**config.mk**
```make
export PLATFORM = ihp-sg13g2
export DESIGN_NAME = poly_compress_encoder
export DESIGN_NICKNAME = d
export VERILOG_FILES = /design/src/rtl/compress_pkg.sv /design/src/rtl/compress.sv /design/src/rtl/poly_compress_encoder.sv
export SDC_FILE = /design/constraint.sdc
export NUM_CORES = 1
export LEC_CHECK = 0
export BUFFER_PORTS_ARGS = -buffer_cell sg13g2_buf_4
export CAP_MARGIN = 40
export CORE_ASPECT_RATIO = 0.5
export CORE_UTILIZATION = 39
export DETAILED_ROUTE_END_ITERATION = 6
export HOLD_SLACK_MARGIN = 0.06
export PLACE_DENSITY = 0.61
export SYNTH_ARGS = -nofsm -noshare
export SYNTH_HDL_FRONTEND = slang
export SYNTH_SLANG_ARGS = --single-unit
```
**constraint.sdc**
```tcl
create_clock -name clk -period 13.8 [get_ports clk]
set_clock_uncertainty 0.05 [all_clocks]
set_input_delay 1.38 -clock clk [delete_from_list [all_inputs] [get_ports clk]]
set_output_delay 1.38 -clock clk [all_outputs]
set_load 0.01 [all_outputs]
```
**src/rtl/compress_pkg.sv**
```systemverilog
// compress_pkg: shared constants, d_sel encoding and FSM states for the polynomial compress encoder
package compress_pkg;
  localparam int KYBER_Q = 3329;
  localparam int KYBER_N = 256;
  localparam int COEF_W = 12;
  localparam int DSEL_W = 3;
  localparam int DMAX = 11;
  localparam int ACC_W = 18;
  localparam int FILL_W = 5;
  localparam int CNT_W = 9;
  typedef enum logic [DSEL_W-1:0] {DSEL_D1 = 3'd0, DSEL_D4 = 3'd1, DSEL_D5 = 3'd2, DSEL_D10 = 3'd3, DSEL_D11 = 3'd4} dsel_e;
  typedef enum logic [1:0] {S_IDLE, S_RUN, S_DRAIN} state_e;
  function automatic logic d_ok(logic [DSEL_W-1:0] s);
    return s <= DSEL_D11;
  endfunction
  function automatic logic [FILL_W-1:0] d_width(logic [DSEL_W-1:0] s);
    return s == DSEL_D1 ? 5'd1 : s == DSEL_D4 ? 5'd4 : s == DSEL_D5 ? 5'd5 : s == DSEL_D10 ? 5'd10 : 5'd11;
  endfunction
endpackage

```
**src/rtl/compress.sv**
```systemverilog
// compress: o_y = round(2^D * i_x / q) mod 2^D, purely combinational
// Ports: i_x (12-bit coefficient), o_y (D-bit compressed value)
module compress
  import compress_pkg::*;
#(
  parameter int D = 1
) (
  input  logic [COEF_W-1:0] i_x,
  output logic [D-1:0]      o_y
);
  localparam int W = COEF_W + D + 2;
  logic [W-1:0] w_num;
  // q is odd, so floor((2^(D+1)*x + q) / 2q) rounds to nearest with no ties
  assign w_num = W'({i_x, {(D + 1){1'b0}}}) + W'(KYBER_Q);
  assign o_y = D'(w_num / W'(2 * KYBER_Q));
endmodule

```
**src/rtl/poly_compress_encoder.sv**
```systemverilog
// poly_compress_encoder: compresses 256 coefficients at D in {1,4,5,10,11} and packs them LSB-first into bytes
// Ports: clk, rst_n (sync active-low); start/d_sel begin a polynomial; coef_valid/coef_ready/coef input stream;
//        byte_valid/byte_ready/byte_data output stream; busy, done (1-cycle pulse), range_err (sticky).
// Option: POLY_COMPRESS_RANGE_CHK_EN enables range_err for accepted coef >= q; otherwise range_err is 0.
module poly_compress_encoder
  import compress_pkg::*;
(
  input  logic              clk,
  input  logic              rst_n,
  input  logic              start,
  input  logic [DSEL_W-1:0] d_sel,
  input  logic              coef_valid,
  output logic              coef_ready,
  input  logic [COEF_W-1:0] coef,
  output logic              byte_valid,
  input  logic              byte_ready,
  output logic [7:0]        byte_data,
  output logic              busy,
  output logic              done,
  output logic              range_err
);
  state_e r_state, w_state_nxt;
  logic [DSEL_W-1:0] r_d_sel;
  logic [FILL_W-1:0] r_d, r_fill, w_fill_nxt;
  logic [ACC_W-1:0] r_acc, w_acc_nxt;
  logic [CNT_W-1:0] r_cnt, w_cnt_nxt;
  logic r_coef_ready, r_byte_valid, r_busy, r_done;
  logic w_start, w_take, w_emit;
  logic [0:0] w_y1;
  logic [3:0] w_y4;
  logic [4:0] w_y5;
  logic [9:0] w_y10;
  logic [10:0] w_y11;
  logic [DMAX-1:0] w_res;
  compress #(.D(1)) u_c1 (.i_x(coef), .o_y(w_y1));
  compress #(.D(4)) u_c4 (.i_x(coef), .o_y(w_y4));
  compress #(.D(5)) u_c5 (.i_x(coef), .o_y(w_y5));
  compress #(.D(10)) u_c10 (.i_x(coef), .o_y(w_y10));
  compress #(.D(11)) u_c11 (.i_x(coef), .o_y(w_y11));
  always_comb begin
    w_res = r_d_sel == DSEL_D1 ? DMAX'(w_y1) : r_d_sel == DSEL_D4 ? DMAX'(w_y4) :
            r_d_sel == DSEL_D5 ? DMAX'(w_y5) : r_d_sel == DSEL_D10 ? DMAX'(w_y10) : w_y11;
    w_start = r_state == S_IDLE && start && d_ok(d_sel);
    // ready implies fill<8 and valid implies fill>=8, so take and emit never coincide
    w_take = coef_valid && r_coef_ready;
    w_emit = r_byte_valid && byte_ready;
    w_acc_nxt = w_start ? '0 : w_take ? r_acc | (ACC_W'(w_res) << r_fill) : w_emit ? r_acc >> 8 : r_acc;
    w_fill_nxt = w_start ? '0 : w_take ? r_fill + r_d : w_emit ? r_fill - 5'd8 : r_fill;
    w_cnt_nxt = w_start ? '0 : r_cnt + CNT_W'(w_take);
    w_state_nxt = r_state == S_IDLE ? (w_start ? S_RUN : S_IDLE) :
                  r_state == S_RUN ? (w_take && r_cnt == CNT_W'(KYBER_N - 1) ? S_DRAIN : S_RUN) :
                  (w_fill_nxt == '0 ? S_IDLE : S_DRAIN);
  end
  always_ff @(posedge clk) begin
    if (!rst_n) begin
      r_state <= S_IDLE;
      r_d_sel <= '0;
      r_d <= '0;
      r_fill <= '0;
      r_acc <= '0;
      r_cnt <= '0;
      r_coef_ready <= 1'b0;
      r_byte_valid <= 1'b0;
      r_busy <= 1'b0;
      r_done <= 1'b0;
    end else begin
      r_state <= w_state_nxt;
      r_fill <= w_fill_nxt;
      r_acc <= w_acc_nxt;
      r_cnt <= w_cnt_nxt;
      r_coef_ready <= w_state_nxt == S_RUN && w_fill_nxt < 5'd8 && !w_cnt_nxt[CNT_W-1];
      r_byte_valid <= w_fill_nxt >= 5'd8;
      r_busy <= w_state_nxt != S_IDLE;
      r_done <= r_state == S_DRAIN && w_state_nxt == S_IDLE;
      if (w_start) begin
        r_d_sel <= d_sel;
        r_d <= d_width(d_sel);
      end
    end
  end
`ifdef POLY_COMPRESS_RANGE_CHK_EN
  logic r_range_err;
  always_ff @(posedge clk) begin
    if (!rst_n) r_range_err <= 1'b0;
    else r_range_err <= w_start ? 1'b0 : r_range_err | (w_take && coef >= COEF_W'(KYBER_Q));
  end
  assign range_err = r_range_err;
`else
  assign range_err = 1'b0;
`endif
  assign coef_ready = r_coef_ready;
  assign byte_valid = r_byte_valid;
  assign byte_data = r_acc[7:0];
  assign busy = r_busy;
  assign done = r_done;
endmodule

```
**ihp-sg13g2_excerpts/config.mk**
```make
# Excerpt of ihp-sg13g2/config.mk
# The design's config.mk overrides what is set with ?=.
export DONT_USE_CELLS += \
sg13g2_lgcp_1 \
sg13g2_sighold \
sg13g2_slgcp_1 \
sg13g2_dfrbp_2
export IO_PLACER_V ?= Metal2
export IO_PLACER_H ?= Metal3
export CORE_MARGIN ?= 17.5
export PLACE_DENSITY ?= 0.65
export MIN_ROUTING_LAYER    ?= Metal2
export MAX_ROUTING_LAYER    ?= Metal5
```
**ihp-sg13g2_excerpts/tech.lef**
```lef
# Excerpt of ihp-sg13g2/lef/sg13g2_tech.lef
LAYER Metal2
  TYPE ROUTING ;
  DIRECTION VERTICAL ;
  PITCH 0.48 ;
  WIDTH 0.20 ;
END Metal2
LAYER Metal3
  TYPE ROUTING ;
  DIRECTION HORIZONTAL ;
  PITCH 0.42 ;
  WIDTH 0.20 ;
END Metal3
LAYER Metal4
  TYPE ROUTING ;
  DIRECTION VERTICAL ;
  PITCH 0.48 ;
  WIDTH 0.20 ;
END Metal4
LAYER Metal5
  TYPE ROUTING ;
  DIRECTION HORIZONTAL ;
  PITCH 0.42 ;
  WIDTH 0.20 ;
END Metal5
# Excerpt of ihp-sg13g2/lef/sg13g2_stdcell.lef
SITE CoreSite
  CLASS CORE ;
  SIZE 0.48 BY 3.78 ;
END CoreSite
```
**ihp-sg13g2_excerpts/setRC.tcl**
```tcl
# Excerpt of ihp-sg13g2/setRC.tcl
# kohm/um and pF/um, for estimates until the routed wires are extracted.
set_layer_rc -layer Metal2 -resistance 2.53519E-03 -capacitance 1.69121E-04
set_layer_rc -layer Metal3 -resistance 1.54329E-03 -capacitance 1.82832E-04
set_layer_rc -layer Metal4 -resistance 6.31424E-04 -capacitance 1.66454E-04
set_layer_rc -layer Metal5 -resistance 6.84051E-04 -capacitance 8.57431E-05
set_wire_rc -signal -resistance 2.07259E-03 -capacitance 1.73072E-04
set_wire_rc -clock -resistance 2.48603E-03 -capacitance 1.44812E-04
```
**ihp-sg13g2_excerpts/cells.lib**
```liberty
/* Excerpt of the cell library that the flow read, with its values unchanged. Cells: for some kinds
   of gate, the type with the most instances after synthesis (run 1). Some cells of the worst setup
   path after synthesis (run 1) are included. Some of that path's arcs have their delay table, in
   full. Of an arc's conditions, only those that set its delay on the path are kept. Everything else
   is left out. */
/* ihp-sg13g2/lib/sg13g2_stdcell_typ_1p20V_25C.lib */
library (sg13g2_stdcell_typ_1p20V_25C) {
  delay_model : table_lookup;
  capacitive_load_unit (1,pf);
  leakage_power_unit : "1pW";
  time_unit : "1ns";
  voltage_unit : "1V";
  input_threshold_pct_fall : 50;
  input_threshold_pct_rise : 50;
  nom_temperature : 25;
  nom_voltage : 1.2;
  output_threshold_pct_fall : 50;
  output_threshold_pct_rise : 50;
  slew_lower_threshold_pct_fall : 20;
  slew_lower_threshold_pct_rise : 20;
  slew_upper_threshold_pct_fall : 80;
  slew_upper_threshold_pct_rise : 80;
  operating_conditions (sg13g2_stdcell_typ_1p20V_25C) {
    process : 1;
    temperature : 25;
    voltage : 1.2;
  }
  lu_table_template (TIMING_DELAY_7x7ds1) {
    variable_1 : input_net_transition;
    variable_2 : total_output_net_capacitance;
  }
  cell (sg13g2_a21oi_1) {
    area : 9.072;
    cell_leakage_power : 114.477;
    pin (Y) {
      direction : "output";
      function : "!((A1*A2)+B1)";
    }
    pin (A1) {
      direction : "input";
      capacitance : 0.00301392;
      rise_capacitance : 0.00298592;
      fall_capacitance : 0.00304192;
    }
    pin (A2) {
      direction : "input";
      capacitance : 0.00304949;
      rise_capacitance : 0.00309582;
      fall_capacitance : 0.00300316;
    }
    pin (B1) {
      direction : "input";
      capacitance : 0.00287829;
      rise_capacitance : 0.0029488;
      fall_capacitance : 0.00280779;
    }
  }
  cell (sg13g2_buf_2) {
    area : 9.072;
    pin (X) {
      direction : "output";
      function : "A";
      timing () {
        related_pin : "A";
        timing_sense : positive_unate;
        timing_type : combinational;
        cell_rise (TIMING_DELAY_7x7ds1) {
          index_1 ("0.0186, 0.0966, 0.174, 0.3294, 0.6408, 1.263, 2.5074");
          index_2 ("0.001, 0.0468, 0.078, 0.1296, 0.216, 0.36, 0.6");
          values ( \
            "0.0560683, 0.126202, 0.169967, 0.241918, 0.362315, 0.562233, 0.895548", \
            "0.0935084, 0.164723, 0.20844, 0.280341, 0.400506, 0.601202, 0.934418", \
            "0.117733, 0.190429, 0.234213, 0.306203, 0.42641, 0.626761, 0.960431", \
            "0.152792, 0.229717, 0.272788, 0.344359, 0.46425, 0.664215, 0.997503", \
            "0.200937, 0.287749, 0.330368, 0.401223, 0.520785, 0.719891, 1.05289", \
            "0.26609, 0.368462, 0.411913, 0.48229, 0.601108, 0.800279, 1.13212", \
            "0.354724, 0.48041, 0.528316, 0.600564, 0.719995, 0.917843, 1.24889" \
          );
        }
      }
    }
    pin (A) {
      direction : "input";
      capacitance : 0.00261926;
      rise_capacitance : 0.002663;
      fall_capacitance : 0.00257552;
    }
  }
  cell (sg13g2_mux2_1) {
    area : 18.144;
    pin (X) {
      direction : "output";
      function : "(!S*A0)+(S*A1)";
      timing () {
        related_pin : "S";
        timing_sense : negative_unate;
        timing_type : combinational;
        when : "(A0 * !A1)";
        cell_rise (TIMING_DELAY_7x7ds1) {
          index_1 ("0.0186, 0.0966, 0.174, 0.3294, 0.6408, 1.263, 2.5074");
          index_2 ("0.001, 0.0234, 0.039, 0.0648, 0.108, 0.18, 0.3");
          values ( \
            "0.115562, 0.184804, 0.228487, 0.300162, 0.420002, 0.619189, 0.950864", \
            "0.148863, 0.218209, 0.261906, 0.333675, 0.453421, 0.652689, 0.984593", \
            "0.169573, 0.238893, 0.282511, 0.354227, 0.473924, 0.673092, 1.00505", \
            "0.198968, 0.268352, 0.312032, 0.383808, 0.503451, 0.702602, 1.03451", \
            "0.239616, 0.309238, 0.352924, 0.424786, 0.544443, 0.743686, 1.07545", \
            "0.291374, 0.361519, 0.405289, 0.477068, 0.596893, 0.796155, 1.12786", \
            "0.354329, 0.426147, 0.46997, 0.541779, 0.661602, 0.861093, 1.19323" \
          );
        }
      }
    }
    pin (A0) {
      direction : "input";
      capacitance : 0.00278055;
      rise_capacitance : 0.00282301;
      fall_capacitance : 0.00273808;
    }
    pin (A1) {
      direction : "input";
      capacitance : 0.00288461;
      rise_capacitance : 0.0029269;
      fall_capacitance : 0.00284232;
    }
    pin (S) {
      direction : "input";
      capacitance : 0.00505031;
      rise_capacitance : 0.00509659;
      fall_capacitance : 0.00500403;
    }
  }
  cell (sg13g2_nand2_1) {
    area : 7.2576;
    cell_leakage_power : 81.2456;
    pin (Y) {
      direction : "output";
      function : "!(A*B)";
    }
    pin (A) {
      direction : "input";
      capacitance : 0.00288593;
      rise_capacitance : 0.00292764;
      fall_capacitance : 0.00284422;
    }
    pin (B) {
      direction : "input";
      capacitance : 0.00297812;
      rise_capacitance : 0.00309603;
      fall_capacitance : 0.0028602;
    }
  }
  cell (sg13g2_nor2_1) {
    area : 7.2576;
    cell_leakage_power : 82.9235;
    pin (Y) {
      direction : "output";
      function : "!(A+B)";
    }
    pin (A) {
      direction : "input";
      capacitance : 0.00304068;
      rise_capacitance : 0.00301218;
      fall_capacitance : 0.00306918;
    }
    pin (B) {
      direction : "input";
      capacitance : 0.00291906;
      rise_capacitance : 0.00299277;
      fall_capacitance : 0.00284534;
    }
  }
  cell (sg13g2_o21ai_1) {
    area : 9.072;
    cell_leakage_power : 126.64;
    pin (Y) {
      direction : "output";
      function : "!((A1+A2)*B1)";
    }
    pin (A1) {
      direction : "input";
      capacitance : 0.00337155;
      rise_capacitance : 0.00346418;
      fall_capacitance : 0.00327892;
    }
    pin (A2) {
      direction : "input";
      capacitance : 0.0033406;
      rise_capacitance : 0.00352754;
      fall_capacitance : 0.00315366;
    }
    pin (B1) {
      direction : "input";
      capacitance : 0.00320963;
      rise_capacitance : 0.00329962;
      fall_capacitance : 0.00311964;
    }
  }
}
```
**Word level (Yosys, flattened, before mapping)**

Cells that the tools add are included.

- Bits of input ports: 20
- Register bits after elaboration: 46
- Output and inout bits: 13

- Divide/modulo/power cells: 5
- Bitwise logic cells: 2
- Reductions and logical operators: 17
- Equality and inequality tests: 10
- $add $sub $neg: 8
- Shift operators: 1
- Magnitude comparators: 3
- Mux-type cells: 19

Operator list:

| operator | number |
|---|---|
| 11-bit 2-to-1 mux | 4 |
| 18-bit 2-to-1 mux | 2 |
| 24-bit by 12-bit adder with 25-bit output (second input constant) | 1 |
| 25-bit by 13-bit divider with 25-bit output (second input constant) | 1 |
| 23-bit by 12-bit adder with 24-bit output (second input constant) | 1 |
| 24-bit by 13-bit divider with 24-bit output (second input constant) | 1 |
| 18-bit by 12-bit adder with 19-bit output (second input constant) | 1 |
| 19-bit by 13-bit divider with 19-bit output (second input constant) | 1 |
| 17-bit by 12-bit adder with 18-bit output (second input constant) | 1 |
| 18-bit by 13-bit divider with 18-bit output (second input constant) | 1 |
| 18-bit bitwise OR | 1 |
| 11-bit by 5-bit left shift with 18-bit output | 1 |
| 14-bit by 12-bit adder with 15-bit output (second input constant) | 1 |
| 15-bit by 13-bit divider with 15-bit output (second input constant) | 1 |
| 5-bit 2-to-1 mux | 3 |
| 3-bit by 2-bit == test with 1-bit output (second input constant) | 4 |
| 4-bit 2-to-1 mux | 3 |
| 9-bit by 1-bit adder with 9-bit output | 1 |
| 9-bit by 8-bit == test with 1-bit output (second input constant) | 1 |
| 9-bit 2-to-1 mux | 1 |
| 1-bit logical AND | 8 |
| 2-bit 2-to-1 mux | 4 |
| 3-bit by 1-bit == test with 1-bit output (second input constant) | 2 |
| 3-bit zero test | 2 |
| 14 further kinds | 18 |

**Depth between registers and ports, before layout**

Gate-level depths: netlist (run 1).

- Depth in word-level cells: 11
- Mapped depth: 48
- Depth with buffers taken out: 28

**Hierarchy**

Synthesis (run 1) repeated with hierarchy kept, for this count alone.

- Cell total of the unflattened synthesis: 1983
- Area, all modules: 22440.3 um^2

Modules (own cells, without submodules):

| module | times used | seq. area each (um^2) | area an instance (um^2) | cells an instance |
|---|---|---|---|---|
| poly_compress_encoder | 1 | 2155.5 | 6565.9 | 465 |
| compress (u_c11) | 1 | 0.0 | 5874.3 | 558 |
| compress (u_c10) | 1 | 0.0 | 5771.1 | 556 |
| compress (u_c5) | 1 | 0.0 | 2432.8 | 229 |
| compress (u_c4) | 1 | 0.0 | 1663.8 | 162 |
| compress (u_c1) | 1 | 0.0 | 132.5 | 13 |

**Worst setup path before layout (run 1)**

OpenSTA, ideal clock, no wires.

- Path type: in2reg
- Start point: input coef[4]
- End point: register r_acc[10]
- Setup slack: 7.189 ns
- Stages: 45
- Buffers on the path: 17
- Arrival: 6.423 ns
- Path through: buf_16 -> nor4_2 -> nand4_1 -> mux2_1 -> buf_4 -> a22oi_1 -> buf_4 -> or4_1 -> buf_4 -> a221oi_1 -> o21ai_1 -> buf_8 -> a221oi_1 -> buf_4 -> nand2b_1 -> o21ai_1 -> buf_4 -> a21o_1 -> (+9 left out) -> nor2b_2 -> buf_8 -> o21ai_1 -> buf_2 -> a21o_2 -> buf_8 -> buf_8 -> o21ai_1 -> a21o_1 -> buf_2 -> a221oi_1 -> nor4_1 -> or4_1 -> nand4_1 -> buf_2 -> mux2_2 -> or3_1 -> a221oi_1

- Word-level cells in the longest chain between the ends: 9

Ends and longest elaborated chain:

| element | line | text |
|---|---|---|
| from (decl) | poly_compress_encoder.sv:14 | `input logic [COEF_W-1:0] coef,` |
| 24-bit by 12-bit adder with 25-bit output or 23-bit by 12-bit adder with 24-bit output (tied branches) | compress.sv:14 | `assign w_num = W'({i_x, {(D + 1){1'b0}}}) + W'(KYBER_Q);` |
| 25-bit by 13-bit divider with 25-bit output or 24-bit by 13-bit divider with 24-bit output (tied branches) | compress.sv:15 | `assign o_y = D'(w_num / W'(2 * KYBER_Q));` |
| 11-bit 2-to-1 mux (2 in series) | poly_compress_encoder.sv:42 | `r_d_sel == DSEL_D5 ? DMAX'(w_y5) : r_d_sel == DSEL_D10 ? DMAX'(w_y10) : w_y11;` |
| 11-bit 2-to-1 mux | poly_compress_encoder.sv:41 | `w_res = r_d_sel == DSEL_D1 ? DMAX'(w_y1) : r_d_sel == DSEL_D4 ? DMAX'(w_y4) :` |
| 11-bit 2-to-1 mux (*) | poly_compress_encoder.sv:41 |  |
| 11-bit by 5-bit left shift with 18-bit output (*) | poly_compress_encoder.sv:47 | `w_acc_nxt = w_start ? '0 : w_take ? r_acc \| (ACC_W'(w_res) << r_fill) : w_emit ? r_acc >> 8 : r_acc;` |
| 18-bit bitwise OR (*) | poly_compress_encoder.sv:47 |  |
| 18-bit 2-to-1 mux (*) | poly_compress_encoder.sv:47 |  |
| to (signal assigned) | poly_compress_encoder.sv:69 | `r_acc <= w_acc_nxt;` |
| to (decl) | poly_compress_encoder.sv:25 | `logic [ACC_W-1:0] r_acc, w_acc_nxt;` |

Mark *: on every way between the ends. The rest lies on a longest branch, timed or not.
A chain may end at the register's enable or synchronous reset.

**Worst setup path after layout (run 1)**

- Start point: input coef[9]
- End point: register r_acc[3]

The elaborated chain is that of the path after synthesis.

**The excerpt's cells in the synthesized netlist (run 1)**

Instances and area:

| library cell | number | area of all instances (um^2) |
|---|---|---|
| nand2_1 | 186 | 1349.9 |
| nor2_1 | 178 | 1291.9 |
| o21ai_1 | 177 | 1605.7 |
| a21oi_1 | 154 | 1397.1 |
| buf_2 | 70 | 635.0 |
| mux2_1 | 53 | 961.6 |
| other types (38) | 1103 | 14083.3 |
| all cells | 1921 | 21324.5 |

**Cell delays on the worst setup path before layout (run 1)**

OpenSTA, ideal clock, no wires.

- Path type: in2reg
- Input arrival: 1.3800 ns

Arcs:

| library cell | timing arc | transitions | slew at the input (ns) | fanout | load capacitance (pF) | cell delay (ns) | output arrival (ns) |
|---|---|---|---|---|---|---|---|
| buf_16 | A->X | fall->fall | 0.0000 | 6 | 0.0234 | 0.0583 | 1.4383 |
| nor4_2 | A->Y | fall->rise | 0.0198 | 5 | 0.0145 | 0.1926 | 1.6309 |
| nand4_1 | C->Y | rise->fall | 0.1820 | 2 | 0.0100 | 0.2011 | 1.8320 |
| mux2_1 | S->X | fall->rise | 0.1551 | 1 | 0.0039 | 0.1734 | 2.0054 |
| buf_4 | A->X | rise->rise | 0.0354 | 6 | 0.0206 | 0.0959 | 2.1013 |
| a22oi_1 | B1->Y | rise->fall | 0.0384 | 1 | 0.0036 | 0.0568 | 2.1580 |
| buf_4 | A->X | fall->fall | 0.0631 | 4 | 0.0135 | 0.0925 | 2.2505 |
| or4_1 | C->X | fall->fall | 0.0269 | 1 | 0.0036 | 0.1788 | 2.4293 |
| buf_4 | A->X | fall->fall | 0.0440 | 5 | 0.0176 | 0.0862 | 2.5155 |
| a221oi_1 | A1->Y | fall->rise | 0.0293 | 2 | 0.0066 | 0.1605 | 2.6760 |
| o21ai_1 | A1->Y | rise->fall | 0.1518 | 1 | 0.0084 | 0.1224 | 2.7985 |
| buf_8 | A->X | fall->fall | 0.0818 | 5 | 0.0220 | 0.1006 | 2.8991 |
| (+21 left out) | -- | -- | -- | -- | -- | -- | -- |
| buf_8 | A->X | fall->fall | 0.0204 | 10 | 0.0317 | 0.0747 | 5.1572 |
| o21ai_1 | A1->Y | fall->rise | 0.0274 | 1 | 0.0028 | 0.0831 | 5.2403 |
| a21o_1 | A2->X | rise->rise | 0.0672 | 1 | 0.0027 | 0.1106 | 5.3509 |
| buf_2 | A->X | rise->rise | 0.0279 | 6 | 0.0175 | 0.0858 | 5.4367 |
| a221oi_1 | A2->Y | rise->fall | 0.0473 | 2 | 0.0060 | 0.0903 | 5.5270 |
| nor4_1 | B->Y | fall->rise | 0.0880 | 2 | 0.0055 | 0.1874 | 5.7144 |
| or4_1 | C->X | rise->rise | 0.1565 | 1 | 0.0031 | 0.1296 | 5.8440 |
| nand4_1 | C->Y | rise->fall | 0.0296 | 1 | 0.0026 | 0.0954 | 5.9394 |
| buf_2 | A->X | fall->fall | 0.0711 | 4 | 0.0113 | 0.0995 | 6.0389 |
| mux2_2 | A0->X | fall->fall | 0.0323 | 3 | 0.0086 | 0.1378 | 6.1767 |
| or3_1 | C->X | fall->fall | 0.0458 | 1 | 0.0030 | 0.1292 | 6.3059 |
| a221oi_1 | B2->Y | fall->rise | 0.0343 | 1 | 0.0014 | 0.1168 | 6.4227 |

- Arrival: 6.4227 ns
- Required time: 13.6120 ns
- Setup slack: 7.1892 ns

==> flow_metrics.env, run 1 <==
export IMPL_min_period_ns=8.188
export IMPL_grt_max_degree=9
export IMPL_place_hpwl_um=38910
export IMPL_yosysTopAreaCell="dfrbpq_1"
export IMPL_die_w_um=365.7
export IMPL_drv_slew=0
export IMPL_switching_share=0.4860
export IMPL_synthFlopType="dfrbpq_1"
export IMPL_die_area_um2=73270
export IMPL_max_cap_violations=0
export IMPL_ys_warn_count=1
export IMPL_path_max_fanout=8
export IMPL_fin_util=0.3749
export IMPL_final_layout_size_suffix_gt1_frac=0.04501
export IMPL_nFillCells=3620
export IMPL_regArea_um2=2156
export IMPL_clk_pin_slew_ns=0.02
export IMPL_routedWlPerCell_um=26.02
export IMPL_cts_tree="built"
export IMPL_whs_ns=0.2098
export IMPL_p_seq_frac=0.163
export IMPL_crit_path_start_kind="input port"
export IMPL_p_comb_frac=0.712
export IMPL_slowest_delay_ns=0.43
export IMPL_hold_viol=0
export IMPL_pwr_share_clk=0.126
export IMPL_clock_tree_root_cell="buf_16"
export IMPL_seq_area_frac_synth=0.1011
export IMPL_fin_crit_sh=0.5933
export IMPL_max_freq_ghz=0.1221
export IMPL_grt_pass1_wl_um=76200
export IMPL_grt_use_total=0.08255
export IMPL_cp_data_required_time_ns=13.78
export IMPL_wl_metal4_um=1982
export IMPL_outcome="finished, final reports clean"
export IMPL_core_area_um2=53680
export IMPL_syn_area_per_cell_um2=11.10
export IMPL_syn_inst=1921
export IMPL_setup_viol=0
export IMPL_wl_metal3_um=22070
export IMPL_vias=13000
export IMPL_drt_iter0_drc=821
export IMPL_cpMostUsedCell="a221oi_1"
export IMPL_synth_seq_cells=44
export IMPL_p_leak_nw=2150
export IMPL_drc=0
export IMPL_via_per_inst=7.135
export IMPL_power_switching_w=0.0005341
export IMPL_cts_sinks=44
export IMPL_firstDrtPassIters=5
export IMPL_cts_resized=0
export IMPL_wl_metal2_um=23330
export IMPL_clock_latency_ns=0.16
export IMPL_ys_types=44
export IMPL_crit_slowest_cell="nor3_1"
export IMPL_powerDensity_nw_per_um2=54.60
export IMPL_tap_cells=0
export IMPL_drv_fanout=0
export IMPL_grt_overflow=0
export IMPL_synth_area_leaders="dfrbpq_1 (10%), o21ai_1 (7.5%), a21oi_1 (6.6%), nand2_1 (6.3%), a221oi_1 (6.3%)"
export IMPL_worstSetupPathType="in -> reg"
export IMPL_relSlewSlack=0.7788
export IMPL_htree_levels=3
export IMPL_multi_input_area_um2=15660
export IMPL_rows=43
export IMPL_cts_buffer_depth=2
export IMPL_hp_class="reg -> reg"
export IMPL_postRouteAntennaNets=0
export IMPL_arrival_ns=8.17
export IMPL_die_h_um=200.4
export IMPL_worstSetupEndpointType="register"
export IMPL_p_int_w=0.0005626
export IMPL_rsz0062_at_grt="no"
export IMPL_start_util=0.3973
export IMPL_antennaDiodeCount=0
export IMPL_vdd_drop_max_uv=1865
export IMPL_fin_setup_tns_ns=0
export IMPL_cts_hold_buf=0
export IMPL_gp_congestion=0.5242
export IMPL_yosysTopAreaCellShare=0.1011
export IMPL_ioPinCount=33
export IMPL_io_buffers=31
export IMPL_routed_wl_um=47410
export IMPL_top_layer_used="Metal5"
export IMPL_cts_buffers=9
export IMPL_tightest_slew_ns=0.5547
export IMPL_post_cts_setup_buffers=0
export IMPL_syn_cell_area_um2=21330
export IMPL_grt_pass1_vias=12524
export IMPL_antenna_found_initial=0
export IMPL_layout_nets=1840
export IMPL_syn_to_final_growth_pct=-5.641
-- power by group through the flow --
| stage | Sequential [W] | Combinational (W) | Clock (W) |
|---|---|---|---|
| finish | 0.000179 | 0.000782 | 0.000138 |
| global route | 0.000179 | 0.000864 | 0.000144 |
| CTS | 0.000179 | 0.000767 | 0.000139 |
| detailed placement | 0.000180 | 0.000765 | 0 |
| global placement | 0.000180 | 0.000762 | 0 |
| floorplan | 0.000179 | 0.000734 | 0 |
-- sequential cells by signal, summed over array words and instances (netlist names) --
signal and flops:
byte_valid 1, r_cnt 9, coef_ready 1, r_acc 18
r_fill 5, r_d 3, done 1, busy 1
r_d_sel 3, r_state 2
-- through the flow --
stage | worst slack (ns) | area, µm² | total power [W] | instances
finish | 5.612 | 20120 | 0.001099 | 1822
global route | 5.042 | 20120 | 0.001187 | 1822
CTS | 5.739 | 20120 | 0.001085 | 1822
detailed placement | 5.547 | 19690 | 0.0009450 | 1809
global placement | 5.799 | 19690 | 0.0009423 | 1809
floorplan | 7.189 | 21640 | 0.0009133 | 1964
-- final timing paths --
path,start,to,slack [ns],depth (start not counted)
worst max register to register,r_fill[1],done,11.78,13
worst min-delay path,r_state[0],done,0.21,1
worst max-delay path,coef[9],r_acc[3],5.61,34
worst min register to register,r_state[0],done,0.21,1
-- cell usage in the layout (no fill, tap or decap), types with 48 or more instances in the layout --
master / count
nand2_1: 186
nor2_1: 178
o21ai_1: 177
a21oi_1: 154
buf_1: 106
a221oi_1: 92
and2_1: 82
a21o_1: 81
nand3_1: 77
inv_1: 62
mux2_1: 53
xnor2_1: 52
a22oi_1: 51
nand2b_1: 51
nor3_1: 48
-- synthesized netlist by cell type, drive strengths merged, types with 14 or more instances --
cell,instances
a21o,82
nand4,24
or2,33
nand3,77
xnor2,52
inv,60
or3,14
a221oi,92
buf,292
or4,16
and3,14
nand3b,19
nor4,36
dfrbpq,44
nand2,188
xor2,14
a21oi,161
nor3,57
o21ai,177
nor2b,26
nor2,184
nand2b,51
mux2,56
a22oi,51
and2,83
-- area by class of cell --
| cell class | count | share of cell area |
|---|---|---|
| Tie cell | 45 | 0.01623 |
| Clock buffer | 9 | 0.02029 |
| Timing Repair Buffer | 137 | 0.06059 |
| Multi-Input combinational cell | 1523 | 0.7783 |
| Inverter | 60 | 0.01641 |
| Clock inverter | 4 | 0.001082 |
| Sequential cell | 44 | 0.1071 |
-- cells by family after synthesis --
logic type             Yosys count  synth area share
AND/OR/NAND/NOR                835            0.3531
other                            2         0.0006807
XOR/XNOR                        66           0.04492
flip-flops                      44            0.1011
buffers and inverters          352            0.1639
multiplexers                    59           0.05326
AO/OA/AOI/OAI                  563            0.2831
-- worst max-delay path: cells and delay by family --
family                 cells  cell delay, ns
AO/OA/AOI/OAI             17            3.49
multiplexers               3            0.49
AND/OR/NAND/NOR            8            1.82
buffers and inverters      6            0.96
-- routing by layer --
metal / GRT usage / up-vias
Metal1: - / 6475
Metal2: 0.1987 / 6082
Metal3: 0.1375 / 436
Metal4: 0 / 7
Metal5: 0 / -
Power figures use the tool's default switching activity.
==> run 2: changes to the inputs <==
clock period = 8.5 ns   (was 13.8 ns; I/O delays follow)
==> flow_metrics.env, run 2 (synthesis results as in run 1) <==
export IMPL_nFillCells=3659
export IMPL_slowest_delay_ns=0.46
export IMPL_multi_input_area_um2=15660
export IMPL_hp_class="reg -> reg"
export IMPL_drc=0
export IMPL_postRouteAntennaNets=0
export IMPL_setup_viol=0
export IMPL_max_cap_violations=0
export IMPL_grt_overflow=0
export IMPL_cts_buffer_depth=2
export IMPL_fin_ws_ns=0.8050
export IMPL_crit_buf_inv=5
export IMPL_drt_iter0_drc=918
export IMPL_firstDrtPassIters=5
export IMPL_fin_setup_tns_ns=0
export IMPL_finalPower_w=0.001787
export IMPL_io_buffers=31
export IMPL_cts_tree="built"
export IMPL_place_area_um2=19690
export IMPL_via_per_inst=7.059
export IMPL_wl_metal2_um=22970
export IMPL_rsz0062_at_grt="no"
export IMPL_final_area_um2=20120
export IMPL_drv_fanout=0
export IMPL_routedWlPerCell_um=25.65
export IMPL_antenna_found_initial=0
export IMPL_regArea_um2=2156
export IMPL_cts_hold_buf=0
export IMPL_powerDensity_nw_per_um2=88.84
export IMPL_cpMostUsedCell="a221oi_1"
export IMPL_cts_resized=0
export IMPL_path_max_fanout=8
export IMPL_crit_slowest_cell="a221oi_1"
export IMPL_worstRegToRegCells=14
export IMPL_arrival_ns=7.67
export IMPL_min_period_ns=7.695
export IMPL_worstSetupEndpointType="register"
export IMPL_grt_max_degree=9
export IMPL_antennaDiodeCount=0
export IMPL_wl_metal3_um=21690
export IMPL_rows=43
export IMPL_fin_cells=1821
export IMPL_largest_register="r_acc"
export IMPL_syn_to_final_growth_pct=-5.674
export IMPL_cts_sinks=44
export IMPL_cp_data_required_time_ns=8.48
export IMPL_die_w_um=365.7
export IMPL_routed_wl_um=46710
export IMPL_clk_pin_slew_ns=0.02
export IMPL_clock_tree_root_cell="buf_16"
export IMPL_top_regs="r_acc (18), r_cnt (9), r_fill (5)"
export IMPL_tap_cells=0
export IMPL_wl_metal4_um=2017
export IMPL_final_common_cell="nand2_1"
export IMPL_dpl_cell_count=1808
export IMPL_r2r_slack_ns=6.33
export IMPL_max_freq_ghz=0.1300
export IMPL_die_h_um=200.4
export IMPL_cts_buffers=9
export IMPL_grt_use_total=0.08125
export IMPL_worstSetupPathType="in -> reg"
export IMPL_crit_path_start_kind="input port"
export IMPL_gp_congestion=0.5463
export IMPL_relSlewSlack=0.7942
export IMPL_start_util=0.3973
export IMPL_drv_slew=0
export IMPL_core_area_um2=53680
export IMPL_vdd_drop_max_uv=2905
export IMPL_layout_nets=1839
export IMPL_critPathTopFamily="compound AO/OA/AOI/OAI gates"
export IMPL_fin_crit_sh=0.9053
export IMPL_outcome="finished, final reports clean"
export IMPL_hold_viol=0
export IMPL_ioPinCount=33
export IMPL_tightest_slew_ns=0.5161
export IMPL_crit_cells=32
export IMPL_dp_slack_ns=0.7541
export IMPL_place_hpwl_um=38710
export IMPL_die_area_um2=73270
export IMPL_holdPathStages=1
export IMPL_grt_pass1_vias=12494
export IMPL_final_layout_size_suffix_gt1_frac=0.04503
export IMPL_vias=12855
export IMPL_clock_latency_ns=0.16
export IMPL_largest_register_ffs=18
export IMPL_htree_levels=3
export IMPL_final_cell_mix="nand2_1 (186), nor2_1 (178), o21ai_1 (177)"
export IMPL_grt_pass1_wl_um=74630
export IMPL_p_leak_nw=2140
export IMPL_post_cts_setup_buffers=0
run 2: cell types whose count changed in the layout (fill, tap and decap cells not counted):
cell   previous run  this run
buf_1           106       105
run 2: final cells by class:
class	count	share of cell area
clock buffers	9	0.02029
flip-flops and latches	44	0.1072
inverters	60	0.01642
repair buffers	136	0.06025
multi-input cells	1523	0.7786
tie cells	45	0.01624
clock inverters	4	0.001082
run 2: power by group:
group	internal (W)	switching, W
clock network	0.000155	0.0000683
logic	0.000472	0.000799
registers	0.000287	0.00000331
total	0.000914	0.000871
run 2: routing by layer:
| layer | part of all wire | track usage | up-vias |
|---|---|---|---|
| Metal4 | 0.043 | 0.002302 | 4 |
| Metal3 | 0.46 | 0.1365 | 399 |
| Metal2 | 0.49 | 0.1918 | 5994 |
| Metal5 | 0.00073 | 0 | - |
| Metal1 | - | - | 6458 |
run 2: final timing paths:
check | endpoint | start
worst max-delay path | r_acc[7] | coef[11]
worst min-delay path | done | r_state[0]
worst max register to register | done | r_fill[1]
worst min register to register | done | r_state[0]
run 2: per-stage QoR:
stage | util | hold WS (ns)
floorplan | - | 0.1952
global placement | 0.3668 | 0.2074
detailed placement | 0.3668 | 0.2078
CTS | 0.3748 | 0.2145
global route | 0.3748 | 0.2246
finish | 0.3748 | 0.2165
run 2: worst reg2reg max path, stage by stage, from the launching register on:
cell	delay [ns]
dfrbpq_1	0.21
buf_1	0.17
inv_1	0.14
a21oi_1	0.18
a21o_1	0.15
o21ai_1	0.12
inv_1	0.08
nand2_1	0.10
o21ai_1	0.11
a22oi_1	0.09
o21ai_1	0.15
nand3b_1	0.13
a22oi_1	0.13
nand3_1	0.14
nor3_1	0.11
==> run 3: changes to the inputs <==
CORE_ASPECT_RATIO = 1.2   (was 0.5)
==> flow_metrics.env, run 3 (synthesis results as in run 1) <==
export IMPL_worstSetupEndpointType="register"
export IMPL_tightest_slew_ns=0.5722
export IMPL_die_area_um2=72350
export IMPL_arrival_ns=7.82
export IMPL_final_cell_mix="nand2_1 (186), nor2_1 (178), o21ai_1 (177)"
export IMPL_hold_end="done"
export IMPL_tap_cells=0
export IMPL_clk_pin_slew_ns=0.03
export IMPL_r2r_slack_ns=6.44
export IMPL_hp_class="reg -> reg"
export IMPL_core_area_um2=53970
export IMPL_whs_ns=0.2192
export IMPL_cts_resized=0
export IMPL_power_switching_w=0.0008541
export IMPL_drc=0
export IMPL_largest_register="r_acc"
export IMPL_wl_metal2_um=23450
export IMPL_min_period_ns=7.824
export IMPL_cts_buffers=9
export IMPL_antenna_found_initial=0
export IMPL_crit_slowest_cell="nor3_1"
export IMPL_max_cap_violations=0
export IMPL_vias=13291
export IMPL_holdPathStages=1
export IMPL_gp_congestion=0.5615
export IMPL_r2r_start="r_fill[1]"
export IMPL_grt_overflow=0
export IMPL_place_hpwl_um=38240
export IMPL_path_max_fanout=8
export IMPL_cts_tree="built"
export IMPL_wl_metal4_um=3389
export IMPL_relSlewSlack=0.7718
export IMPL_drt_iter0_drc=1041
export IMPL_crit_path_start_kind="input port"
export IMPL_min_delay_start="r_state[0]"
export IMPL_fin_crit_sh=0.9205
export IMPL_routed_wl_um=46210
export IMPL_wl_metal3_um=19310
export IMPL_clock_latency_ns=0.18
export IMPL_cpMostUsedCell="a221oi_1"
export IMPL_cts_hold_buf=0
export IMPL_ioPinCount=33
export IMPL_routedWlPerCell_um=25.33
export IMPL_switching_share=0.5043
export IMPL_worstRegToRegCells=13
export IMPL_grt_pass1_wl_um=74680
export IMPL_die_h_um=291.2
export IMPL_start_util=0.3951
export IMPL_powerDensity_nw_per_um2=84.92
export IMPL_worstSetupPathType="in -> reg"
export IMPL_cts_buffer_depth=2
export IMPL_io_buffers=31
export IMPL_grt_use_total=0.08201
export IMPL_worstReg2RegEnd="done"
export IMPL_post_cts_setup_buffers=0
export IMPL_top_regs="r_acc (18), r_cnt (9), r_fill (5)"
export IMPL_p_seq_frac=0.171
export IMPL_grt_pass1_vias=12347
export IMPL_final_layout_size_suffix_gt1_frac=0.04496
export IMPL_rsz0062_at_grt="no"
export IMPL_grt_max_degree=9
export IMPL_drv_slew=0
export IMPL_vdd_drop_max_uv=1685
export IMPL_clock_tree_root_cell="buf_8"
export IMPL_p_int_w=0.0008372
export IMPL_postRouteAntennaNets=0
export IMPL_setup_viol=0
export IMPL_max_freq_ghz=0.1278
export IMPL_firstDrtPassIters=5
export IMPL_syn_to_final_growth_pct=-6.491
export IMPL_p_leak_nw=2173
export IMPL_pwr_share_clk=0.080
export IMPL_htree_levels=3
export IMPL_largest_register_ffs=18
export IMPL_final_common_cell="nand2_1"
export IMPL_antennaDiodeCount=0
export IMPL_outcome="finished, final reports clean"
export IMPL_die_w_um=248.5
export IMPL_cp_data_required_time_ns=8.49
export IMPL_slowest_delay_ns=0.48
export IMPL_rows=67
export IMPL_drv_fanout=0
export IMPL_hold_viol=0
export IMPL_fin_setup_tns_ns=0
export IMPL_cts_sinks=44
export IMPL_via_per_inst=7.287
export IMPL_layout_nets=1842
export IMPL_p_comb_frac=0.749
export IMPL_top_layer_used="Metal5"
run 3: final cells by class:
cell class / instances / area, µm²
fillers: 3657 / 34030
inverters: 60 / 330.2
flip-flops and latches: 44 / 2156
tie cells: 45 / 326.6
clock inverters: 4 / 21.77
clock buffers: 9 / 212.3
repair buffers: 139 / 1234
multi-input cells: 1523 / 15660
run 3: worst max-delay path by stage:
stage	from	end	slack, ns	cells past startpoint
finish	coef[9]	r_acc[15]	0.68	32
global route	coef[9]	r_acc[7]	0.04	34
CTS	coef[9]	r_acc[10]	0.89	34
detailed placement	coef[9]	r_acc[10]	0.69	34
global placement	coef[10]	r_acc[15]	0.94	33
floorplan	coef[4]	r_acc[10]	2.42	45
run 3: stage by stage:
stage | power (W) | cells | cell area (µm²) | worst slack (ns) | utilization
2_1_floorplan | 0.001483 | 1964 | 21640 | 2.419 | -
3_3_place_gp | 0.001518 | 1811 | 19710 | 0.9433 | 0.3651
3_5_place_dp | 0.001534 | 1811 | 19710 | 0.6938 | 0.3651
4_1_cts | 0.001673 | 1824 | 19940 | 0.8919 | 0.3695
5_1_grt | 0.001832 | 1824 | 19940 | 0.03622 | 0.3695
6_report | 0.001693 | 1824 | 19940 | 0.6758 | 0.3695
run 3: critical path: cells and delay by family:
kind | cells | cell delay, ns
AOI/OAI and AO/OA | 15 | 3.58
buffers and inverters | 4 | 0.64
and+or+nand+nor | 11 | 2.42
muxes | 2 | 0.30
run 3: power groups by stage:
stage / Sequential, W / Clock [W] / Combinational, W
final: 0.000289 / 0.000135 / 0.00127
after global routing: 0.000290 / 0.000144 / 0.00140
after CTS: 0.000289 / 0.000137 / 0.00125
after detailed placement: 0.000292 / 0 / 0.00124
after global placement: 0.000292 / 0 / 0.00123
after floorplan: 0.000290 / 0 / 0.00119
run 3: layer usage:
layer	track usage	vias to the layer above
Metal1	-	6475
Metal2	0.2146	6188
Metal3	0.1206	612
Metal4	0.002566	16
Metal5	0	-
